<file path="src/rtl/led_scan_mux_if.sv">
// Front-panel LED scan bus: panel data/enables toward the scanner, LED drive lines back out.
// The driver side (master) owns the inputs; the scanner (slave) owns the outputs.
interface led_scan_mux_if #(
   parameter int NUM_BANKS  = 6,
   parameter int NUM_DIGITS = 2
);
   logic [8*NUM_BANKS-1:0]  iBankData;
   logic [NUM_BANKS-1:0]    iBankEn;
   logic [NUM_BANKS-1:0]    iBlinkMask;
   logic [5*NUM_DIGITS-1:0] iDigitVal;
   logic [NUM_DIGITS-1:0]   iDigitDp;
   logic [NUM_DIGITS-1:0]   iDigitEn;
   logic [7:0]              oLedData;
   logic [NUM_BANKS-1:0]    oBankSel;
   logic [NUM_DIGITS-1:0]   oDigitSel_N;
   logic                    oFrameStart;

   modport master (
      output iBankData, iBankEn, iBlinkMask, iDigitVal, iDigitDp, iDigitEn,
      input  oLedData, oBankSel, oDigitSel_N, oFrameStart
   );

   modport slave (
      input  iBankData, iBankEn, iBlinkMask, iDigitVal, iDigitDp, iDigitEn,
      output oLedData, oBankSel, oDigitSel_N, oFrameStart
   );
endinterface

</file>
<file path="src/rtl/led_scan_mux.sv">
// Time-multiplexed scan of LED banks and 7-segment digits (each digit followed by a blanking slot).
// Outputs registered, one cycle behind inputs; no backpressure, disabled slots are skipped.
module led_scan_mux #(
   parameter int NUM_BANKS    = 6,
   parameter int NUM_DIGITS   = 2,
   parameter int DWELL_CLKS   = 3666,
   parameter int BLINK_FRAMES = 32
) (
   input logic           iClk,
   input logic           iRst_n,
   led_scan_mux_if.slave bus
);
   localparam int NPOS  = NUM_BANKS + 2 * NUM_DIGITS;
   localparam int POS_W = $clog2(NPOS);
   localparam int DW_W  = $clog2(DWELL_CLKS);
   localparam int BF_W  = (BLINK_FRAMES > 1) ? $clog2(BLINK_FRAMES) : 1;

   typedef enum logic {ST_SEARCH, ST_SCAN} state_t;

   state_t              state_q;
   logic [POS_W-1:0]    pos_q;
   logic [DW_W-1:0]     dwell_q;
   logic [BF_W-1:0]     blink_cnt_q;
   logic                blink_ph_q, blink_ph_d;
   logic [7:0]          led_q, led_d;
   logic [NUM_BANKS-1:0]  bank_sel_q, bank_sel_d;
   logic [NUM_DIGITS-1:0] digit_sel_n_q, digit_sel_n_d;
   logic                frame_q;

   logic [NPOS-1:0]     pos_en;
   logic                any_en, tc, nxt_found, boundary, tgt_act;
   logic [POS_W-1:0]    first_pos, nxt_pos, tgt_pos;

   function automatic logic [6:0] seg7(input logic [4:0] code);
      case (code)
         5'd0:  seg7 = 7'h40;
         5'd1:  seg7 = 7'h79;
         5'd2:  seg7 = 7'h24;
         5'd3:  seg7 = 7'h30;
         5'd4:  seg7 = 7'h19;
         5'd5:  seg7 = 7'h12;
         5'd6:  seg7 = 7'h02;
         5'd7:  seg7 = 7'h78;
         5'd8:  seg7 = 7'h00;
         5'd9:  seg7 = 7'h10;
         5'd10: seg7 = 7'h08;
         5'd11: seg7 = 7'h03;
         5'd12: seg7 = 7'h46;
         5'd13: seg7 = 7'h21;
         5'd14: seg7 = 7'h06;
         5'd15: seg7 = 7'h0E;
         5'd16: seg7 = 7'h3F;
         default: seg7 = 7'h7F;
      endcase
   endfunction

   // A digit's blanking slot follows the digit's own enable.
   always_comb begin
      pos_en = '0;
      for (int b = 0; b < NUM_BANKS; b++) pos_en[b] = bus.iBankEn[b];
      for (int d = 0; d < NUM_DIGITS; d++) begin
         pos_en[NUM_BANKS+2*d]   = bus.iDigitEn[d];
         pos_en[NUM_BANKS+2*d+1] = bus.iDigitEn[d];
      end
   end

   assign any_en = |pos_en;
   assign tc     = (dwell_q == DW_W'(DWELL_CLKS - 1));

   // No enabled position strictly after the current one means the scan wraps.
   always_comb begin
      first_pos = '0;
      nxt_pos   = '0;
      nxt_found = 1'b0;
      for (int p = NPOS - 1; p >= 0; p--) begin
         if (pos_en[p]) first_pos = POS_W'(p);
         if (pos_en[p] && p > int'(pos_q)) begin
            nxt_pos   = POS_W'(p);
            nxt_found = 1'b1;
         end
      end
      if (!nxt_found) nxt_pos = first_pos;
   end

   assign boundary   = (state_q == ST_SCAN) && tc && any_en && !nxt_found;
   assign blink_ph_d = blink_ph_q ^ (boundary && blink_cnt_q == BF_W'(BLINK_FRAMES - 1));

   always_comb begin
      tgt_act = 1'b1;
      tgt_pos = pos_q;
      if (state_q == ST_SEARCH) begin
         tgt_act = any_en;
         tgt_pos = first_pos;
      end else if (tc) begin
         tgt_act = any_en;
         tgt_pos = nxt_pos;
      end
   end

   // Outputs are decoded for the slot that will be current after this edge.
   always_comb begin
      led_d         = 8'h00;
      bank_sel_d    = '0;
      digit_sel_n_d = '1;
      if (tgt_act) begin
         for (int b = 0; b < NUM_BANKS; b++) begin
            if (int'(tgt_pos) == b) begin
               bank_sel_d[b] = bus.iBankEn[b];
               led_d = (bus.iBlinkMask[b] && blink_ph_d) ? 8'h00 : bus.iBankData[8*b +: 8];
            end
         end
         for (int d = 0; d < NUM_DIGITS; d++) begin
            if (int'(tgt_pos) == NUM_BANKS + 2 * d) begin
               digit_sel_n_d[d] = ~bus.iDigitEn[d];
               led_d = {~bus.iDigitDp[d], seg7(bus.iDigitVal[5*d +: 5])};
            end else if (int'(tgt_pos) == NUM_BANKS + 2 * d + 1) begin
               led_d = 8'hFF;
            end
         end
      end
   end

   always_ff @(posedge iClk or negedge iRst_n) begin
      if (!iRst_n) begin
         state_q       <= ST_SEARCH;
         pos_q         <= '0;
         dwell_q       <= '0;
         blink_cnt_q   <= '0;
         blink_ph_q    <= 1'b0;
         led_q         <= 8'h00;
         bank_sel_q    <= '0;
         digit_sel_n_q <= '1;
         frame_q       <= 1'b0;
      end else begin
         frame_q       <= 1'b0;
         led_q         <= led_d;
         bank_sel_q    <= bank_sel_d;
         digit_sel_n_q <= digit_sel_n_d;
         blink_ph_q    <= blink_ph_d;
         case (state_q)
            ST_SEARCH: begin
               if (any_en) begin
                  state_q <= ST_SCAN;
                  pos_q   <= first_pos;
                  dwell_q <= '0;
                  frame_q <= 1'b1;
               end
            end
            ST_SCAN: begin
               if (!tc) begin
                  dwell_q <= dwell_q + DW_W'(1);
               end else begin
                  dwell_q <= '0;
                  if (!any_en) begin
                     state_q <= ST_SEARCH;
                  end else begin
                     pos_q <= nxt_pos;
                     if (boundary) begin
                        frame_q <= 1'b1;
                        if (blink_cnt_q == BF_W'(BLINK_FRAMES - 1)) blink_cnt_q <= '0;
                        else blink_cnt_q <= blink_cnt_q + BF_W'(1);
                     end
                  end
               end
            end
            default: state_q <= ST_SEARCH;
         endcase
      end
   end

   assign bus.oLedData    = led_q;
   assign bus.oBankSel    = bank_sel_q;
   assign bus.oDigitSel_N = digit_sel_n_q;
   assign bus.oFrameStart = frame_q;
endmodule

</file>
<file path="src/flat_wrapper.sv">
// flat-port wrapper written by rule: the top's interface ports become plain ports
module led_scan_mux_flat 
#(
   parameter int NUM_BANKS    = 6,
   parameter int NUM_DIGITS   = 2,
   parameter int DWELL_CLKS   = 3666,
   parameter int BLINK_FRAMES = 32
)
  (iClk, iRst_n, bus_iBankData, bus_iBankEn, bus_iBlinkMask, bus_iDigitVal, bus_iDigitDp, bus_iDigitEn, bus_oLedData, bus_oBankSel, bus_oDigitSel_N, bus_oFrameStart);
  led_scan_mux_if #(.NUM_BANKS(NUM_BANKS), .NUM_DIGITS(NUM_DIGITS)) bus_i ();
  input logic iClk;
  input logic iRst_n;
  input wire logic [$bits(bus_i.iBankData)-1:0] bus_iBankData;
  input wire logic [$bits(bus_i.iBankEn)-1:0] bus_iBankEn;
  input wire logic [$bits(bus_i.iBlinkMask)-1:0] bus_iBlinkMask;
  input wire logic [$bits(bus_i.iDigitVal)-1:0] bus_iDigitVal;
  input wire logic [$bits(bus_i.iDigitDp)-1:0] bus_iDigitDp;
  input wire logic [$bits(bus_i.iDigitEn)-1:0] bus_iDigitEn;
  output wire logic [$bits(bus_i.oLedData)-1:0] bus_oLedData;
  output wire logic [$bits(bus_i.oBankSel)-1:0] bus_oBankSel;
  output wire logic [$bits(bus_i.oDigitSel_N)-1:0] bus_oDigitSel_N;
  output wire logic [$bits(bus_i.oFrameStart)-1:0] bus_oFrameStart;
  assign bus_i.iBankData = bus_iBankData;
  assign bus_i.iBankEn = bus_iBankEn;
  assign bus_i.iBlinkMask = bus_iBlinkMask;
  assign bus_i.iDigitVal = bus_iDigitVal;
  assign bus_i.iDigitDp = bus_iDigitDp;
  assign bus_i.iDigitEn = bus_iDigitEn;
  assign bus_oLedData = bus_i.oLedData;
  assign bus_oBankSel = bus_i.oBankSel;
  assign bus_oDigitSel_N = bus_i.oDigitSel_N;
  assign bus_oFrameStart = bus_i.oFrameStart;
  led_scan_mux #(.NUM_BANKS(NUM_BANKS), .NUM_DIGITS(NUM_DIGITS), .DWELL_CLKS(DWELL_CLKS), .BLINK_FRAMES(BLINK_FRAMES)) u_core (.iClk(iClk), .iRst_n(iRst_n), .bus(bus_i));
endmodule
</file>
<file path="config.mk">
export PLATFORM = asap7
export DESIGN_NAME = led_scan_mux_flat
export DESIGN_NICKNAME = d
export VERILOG_FILES = /design/src/rtl/led_scan_mux_if.sv /design/src/rtl/led_scan_mux.sv /design/src/flat_wrapper.sv
export SDC_FILE = /design/constraint.sdc
export NUM_CORES = 1
export LEC_CHECK = 0
export BUFFER_PORTS_ARGS = -buffer_cell BUFx3_ASAP7_75t_R
export CAP_MARGIN = 5
export CORE_AREA = 1 1 11 11.2
export CORNER = WC
export CTS_CLUSTER_DIAMETER = 8
export CTS_CLUSTER_SIZE = 10
export DETAILED_ROUTE_END_ITERATION = 12
export DIE_AREA = 0 0 12 12.2
export PLACE_DENSITY = 0.88
export SLEW_MARGIN = 20
export SYNTH_ARGS = -nofsm -noshare
export SYNTH_HDL_FRONTEND = slang
export SYNTH_SLANG_ARGS = --single-unit
</file>
<file path="constraint.sdc">
# times in ps, capacitances in fF
create_clock -name iClk -period 870 [get_ports iClk]
set_input_delay 43.5 -clock iClk [delete_from_list [all_inputs] [get_ports iClk]]
set_output_delay 43.5 -clock iClk [all_outputs]
set_load 5 [all_outputs]
</file>
==> results of run 1 <==
==> report_power, final <==
| group | internal, mW | leakage, nW | switching (mW) |
|---|---|---|---|
| combinational | 0.00964 | 650 | 0.00818 |
| clock | 0.00966 | 11.0 | 0.0141 |
| sequential | 0.0307 | 102 | 0 |
==> layer usage <==
| layer | track usage (%) | vias up | routed length (µm) |
|---|---|---|---|
| M6 | 0 | 0 | 0 |
| M4 | 1.92 | 76 | 160 |
| M2 | 22.5 | 2448 | 400 |
| M3 | 19.4 | 436 | 576 |
| M7 | 0 | - | 0 |
| M1 | - | 1767 | - |
| M5 | 5.12 | 0 | 88 |
==> synthesized netlist by cell type, types with 3 or more instances <==
master,number
XNOR2x2,4
OA21x2,15
OR3x1,24
OAI21x1,8
AND3x1,19
AO32x1,9
BUFx6f,8
AND4x1,5
NOR3x1,4
AND5x1,8
AO221x1,23
NOR2x1,21
DFFASRHQNx1,40
BUFx2,15
OA211x2,14
NAND2x1,11
AOI211x1,3
AOI21x1,11
INVx1,57
XOR2x2,4
OR4x1,12
OR2x2,9
AO21x1,35
BUFx3,4
AO22x1,19
AND2x2,18
==> layout by cell type, fill, tap and decap left out, drive strengths merged, types with 2 or more instances in the layout <==
cell	n
NOR2	21
OA211	14
AND2	19
OR2	10
OR5	3
AO221	25
NAND3	2
AND4	5
OA21	15
INV	58
AND3	19
MAJ	2
XNOR2	4
OR4	12
TIEHI	40
AO22	19
NAND2	11
XOR2	4
BUF	110
AO21	35
NOR3	4
AO211	2
OA31	2
AND5	10
AOI21	11
AO32	9
OR3	25
AOI22	2
DFFASRHQN	40
OAI21	8
AOI211	3
==> state kept, by name (all words and copies together) (netlist names) <==
signal,flops
u_core.dwell_q,12
u_core.bus.oLedData,8
u_core.bus.oBankSel,6
u_core.blink_cnt_q,5
u_core.pos_q,4
u_core.bus.oDigitSel_N,2
u_core.blink_ph_q,1
u_core.bus.oFrameStart,1
u_core.state_q,1
==> worst max-delay path, cell delays in order, from the launching register on <==
cell and delay [ps]:
DFFASRHQNx1 168, OA211x2 103, AO211x2 44, OR3x2 70
OA33x2 80, AOI22x1 42, AND4x1 86, AO22x1 53
AO221x1 31, OA211x2 40
==> area by class of cell <==
type,instances,area [µm²],area share (%)
repair buffers,103,8.85,13.8
inverters,57,2.49,3.88
multi-input cells,297,33.1,51.5
flip-flops and latches,40,15.2,23.6
clock inverters,1,0.0729,0.114
clock buffers,7,0.642,0.999
well taps,74,2.16,3.36
tie cells,40,1.75,2.73
==> worst paths after layout <==
path	end	slack [ps]
worst max register to register	u_core.bus.oLedData[2]	124
max in group asynchronous	u_core.bus.oDigitSel_N[1]	771
worst max-delay path	u_core.bus.oLedData[2]	124
min in group iClk	u_core.bus.oLedData[7]	2
worst min register to register	u_core.dwell_q[9]	101
worst min-delay path	u_core.dwell_q[8]	1
==> cell families (layout without fill, tap and decap cells) <==
group / Yosys count / in the layout / share of synthesized area (%)
AO/OA/AOI/OAI: 146 / 146 / 32.5
XOR/XNOR: 8 / 8 / 2.38
adder cells (fa/ha/maj): 2 / 2 / 0.487
buffers and inverters: 87 / 168 / 10.4
flip-flops: 40 / 40 / 28.1
other: 1 / 40 / 0.0812
AND/OR/NAND/NOR: 141 / 141 / 26.0
==> timing repair <==
action	CTS	global route
endpoints found under the hold margin	45	0
hold buffers	9	0
endpoints found under the setup margin	0	0
==> metrics by stage <==
stage / cell area (µm²) / utilization, % / instances / hold WS [ps] / power (mW)
6_report: 64.2 / 64.7 / 619 / 1.09 / 0.0730
4_1_cts: 64.2 / 64.7 / 619 / 3.64 / 0.0733
3_5_place_dp: 62.8 / 63.3 / 602 / 67.3 / 0.0496
2_1_floorplan: 55.6 / - / 464 / 0.658 / 0.0420
5_1_grt: 64.2 / 64.7 / 619 / 0.945 / 0.0752
3_3_place_gp: 62.8 / 63.3 / 602 / 67.6 / 0.0493
==> out/metrics.yaml, run 1 <==
outcome:
  run_status: "complete, no violations"
drt:
  drt_drc_violations_left: 0
  drtIter0Drc: 124
  detailroute.via_count: 4727
  wl_per_cell_um: 1.98
  drtAntennaViolNets: 0
  drt-pass1-iter-count: 5
  wl_mm: 1.23
  vias_per_cell: 7.64
critical_path:
  setup.worst_path.class: "reg2reg"
  worst_ep_arrival_time_ps: 800
  critPathLaunch: "u_core.pos_q[2]"
  worst-path-max-fanout: 14
  critPathRequiredTime_ps: 924
  rr_startpoint: "u_core.pos_q[2]"
  end_kind: "flop"
  cp-start-kind: "flop"
  worst-r2r-cell-count: 9
synth:
  synthDistinctLibCells: 43
  avgSynthCellArea_um2: 0.127
  syn_inst: 425
  ys_ff_latch: 40
  synth_top_cell_by_area: "DFFASRHQNx1"
  syn_area_um2: 53.9
  synthArstFlopShare_pct: 100
  ys_warn_count: 1
  synth-seq-area-share_pct: 28.1
  yosys-top-cells-area: "DFFASRHQNx1 28%, AO221x1 6.2%, AO21x1 5.7%"
  synth_top_area_share_pct: 28.1
  synth-main-ff-cell: "DFFASRHQNx1"
cells_and_area:
  synthToLayoutAreaGrowth_pct: 19.2
  drive_above_1_share_pct: 35.0
  fillCellCount: 527
  diode_count: 0
  number_of_nets_in_the_layout: 620
global_routing:
  gr_ovfl_total: 0
  grt_start_max_net_pins: 41
  grt_usage_pct: 9.95
  wire_length_of_the_first_global_routing_pass_mm: 1.95
  via_count_of_the_first_global_routing_pass: 4290
clock_network:
  tritoncts_clock_tree: "done"
  postCtsSetupBuffers: 0
  cts-buffers-inserted: 5
  insertion_delay_ps: 82
  cts_max_level: 2
  ctsResizeCount: 0
  ctsRootBufferMaster: "BUFx2"
  clk_pin_slew_ps: 59
  clock_tree.buffer_depth: 2
  clock_sink_count: 40
floorplan:
  initial_core_util_pct: 54.3
  core_um2: 99.3
  io_pins: 93
  floorplan.die_area_um2: 146
  fp-row-count: 37
  die_width_um: 12
  chip_height_um: 12.2
sta:
  max_freq_ghz: 1.34
  relSlewSlack_pct: 42.3
  worst_pin_slew_ps: 184
  final_worst_path_setup_slack_ps: 124
  period_minus_slack_ps: 746
  timing.setup.tns_ps: 0
  final.period_utilization_pct: 85.7
  timing.final.setup_violations: 0
  finalMaxSlewViolations: 0
  rsz0062_at_grt: "no"
  fin_skew_ps: 9.79
  hold_viol_final: 0
placement:
  placement.io_buffers: 92
  dpl_worst_slack_ps: 141
  dp_hpwl_um: 977
  gp_congestion: 0.596
worst_hold_path:
  min-delay-path-class: "in2async"
run:
  cap_viol_max_count: 0
power:
  power-per-cell-area_nw_per_um2: 1140
  ir_worst_vdd_uv: 588
  p_leak_nw: 763
No activity file was read; power rests on OpenSTA's default activity.
==> run 2: changes to the inputs <==
--- a/config.mk
+++ b/config.mk
@@ -7,13 +7,13 @@
 export LEC_CHECK = 0
 export BUFFER_PORTS_ARGS = -buffer_cell BUFx3_ASAP7_75t_R
 export CAP_MARGIN = 5
-export CORE_AREA = 1 1 11 11.2
+export CORE_AREA = 1 1 11.4 11.6
 export CORNER = WC
 export CTS_CLUSTER_DIAMETER = 8
 export CTS_CLUSTER_SIZE = 10
 export DETAILED_ROUTE_END_ITERATION = 12
-export DIE_AREA = 0 0 12 12.2
-export PLACE_DENSITY = 0.88
+export DIE_AREA = 0 0 12.4 12.6
+export PLACE_DENSITY = 0.86
 export SLEW_MARGIN = 20
 export SYNTH_ARGS = -nofsm -noshare
 export SYNTH_HDL_FRONTEND = slang
==> constraint.sdc (replaced) <==
# times in ps, capacitances in fF
create_clock -name iClk -period 680 [get_ports iClk]
set_input_delay 34 -clock iClk [delete_from_list [all_inputs] [get_ports iClk]]
set_output_delay 34 -clock iClk [all_outputs]
set_load 5 [all_outputs]
==> out/metrics.yaml, run 2 (same netlist as run 1, synthesis figures left out) <==
outcome:
  run_status: "complete, no violations"
run:
  cap_viol_max_count: 0
sta:
  timing.final.setup_violations: 0
  max_freq_ghz: 1.50
  rsz0062_at_grt: "no"
  hold_viol_final: 0
  worst_pin_slew_ps: 184
  fin_skew_ps: 8.93
  final_worst_path_setup_slack_ps: 14.2
  final.period_utilization_pct: 97.9
  period_minus_slack_ps: 666
  timing.setup.tns_ps: 0
  relSlewSlack_pct: 42.3
  finalMaxSlewViolations: 0
placement:
  gp_congestion: 0.645
  placement.io_buffers: 92
  dpl_worst_slack_ps: 6.66
  numPlacedInstances: 623
  dp_hpwl_mm: 1.07
  placed_instance_area_um2: 64.3
worst_hold_path:
  min-delay-path-class: "in2reg"
clock_network:
  ctsRootBufferMaster: "BUFx2"
  insertion_delay_ps: 83
  tritoncts_clock_tree: "done"
  cts_max_level: 2
  cts-buffers-inserted: 5
  clk_pin_slew_ps: 60
  clock_tree.buffer_depth: 2
  clock_sink_count: 40
floorplan:
  chip_height_um: 12.6
  io_pins: 93
  initial_core_util_pct: 50.6
  floorplan.die_area_um2: 156
  fp-row-count: 38
  core_um2: 106
  die_width_um: 12.4
drt:
  m4RoutedLength_um: 208
  drtAntennaViolNets: 0
  total_length_of_routed_m3_wires_um: 649
  wl_mm: 1.35
  detailroute.via_count: 4924
  wl_per_cell_um: 2.07
  drtIter0Drc: 150
  vias_per_cell: 7.56
  route.layer.m2.wl_um: 424
  drt_drc_violations_left: 0
  drt-pass1-iter-count: 4
global_routing:
  via_count_of_the_first_global_routing_pass: 4550
  grt_start_max_net_pins: 28
  grt_usage_pct: 10.4
  wire_length_of_the_first_global_routing_pass_mm: 2.14
  gr_ovfl_total: 0
power:
  total_power_mw: 0.0894
  p_leak_nw: 820
  power-per-cell-area_nw_per_um2: 1330
  ir_worst_vdd_uv: 591
cells_and_area:
  layout.cells.non_filler: 651
  final_common_cell: "BUFx3"
  fillCellCount: 528
  top_library_cells_by_usage_in_the_layout_fill_and_taps_aside: "93 x BUFx3, 57 x INVx1, 46 x BUFx2"
  drive_above_1_share_pct: 39.8
  synthToLayoutAreaGrowth_pct: 24.7
  max_ffs_per_register: 12
  layout.cell_area.non_filler_um2: 67.2
  top_register: "u_core.dwell_q"
  diode_count: 0
  number_of_nets_in_the_layout: 651
critical_path:
  end_kind: "flop"
  critPathRequiredTime_ps: 736
  worst_ep_arrival_time_ps: 722
  cp-start-kind: "flop"
  worst-path-max-fanout: 8
  setup.worst_path.class: "reg2reg"
-- run 2: cell count changes in the layout (fill, tap and decap cells not counted), sizes merged --
cell / change
BUF: +29
INV: +1
-- run 2: path summary, 6_finish.rpt --
path | startpoint | to | slack [ps] | cells after the start
worst min-delay path | bus_iBankEn[5] | u_core.bus.oBankSel[5] | 5 | 3
min in group asynchronous | iRst_n | u_core.blink_cnt_q[2] | 9 | 4
worst max-delay path | u_core.pos_q[2] | u_core.bus.oLedData[6] | 14 | 9
worst min register to register | u_core.dwell_q[9] | u_core.dwell_q[9] | 101 | 1
worst max register to register | u_core.pos_q[2] | u_core.bus.oLedData[6] | 14 | 9
max in group asynchronous | iRst_n | u_core.pos_q[1] | 519 | 5
-- run 2: area by class of cell --
class | count | area (µm²) | area share [%]
Clock buffer | 5 | 0.365 | 0.543
Clock inverter | 2 | 0.146 | 0.217
Inverter | 57 | 2.49 | 3.71
Multi-Input combinational cell | 297 | 33.9 | 50.5
Sequential cell | 40 | 15.2 | 22.6
Tap cell | 76 | 2.22 | 3.30
Tie cell | 40 | 1.75 | 2.60
Timing Repair Buffer | 134 | 11.1 | 16.6
-- run 2: through the flow --
stage,hold slack [ps],utilization [%]
after CTS,0.105,62.1
after floorplan,-8.84,-
after detailed placement,58.7,60.4
after global routing,1.30,63.1
final,4.68,63.1
after global placement,61.0,60.4
-- run 2: worst max-delay path: stages (launching register included) --
cell and delay [ps]:
DFFASRHQNx1 131, OA211x2 86, AO211x2 43, OR3x2 64, OA33x2 75, AOI22x1 42
AND4x2 78, AO22x1 45, OR4x1 29, OA211x2 41
-- run 2: routing by layer --
metal / global-route usage (%) / share of wire, % / vias to the layer above
M7: 0 / 0 / -
M6: 0 / 0 / 0
M5: 3.57 / 4.9 / 0
M4: 3.01 / 15 / 67
M3: 20.3 / 48 / 459
M2: 24.2 / 31 / 2571
M1: - / - / 1827
-- run 2: power by group --
part	switching, mW	total [mW]	internal (mW)
clock network	0.0182	0.0251	0.00696
logic	0.0113	0.0249	0.0129
registers	0	0.0393	0.0392
-- run 2: timing repair --
action	CTS	global route
hold endpoints to repair	47	1
gates resized for setup	0	10
setup buffers	1	2
hold buffers	17	1
pin swaps	0	9
endpoints found under the setup margin	3	8
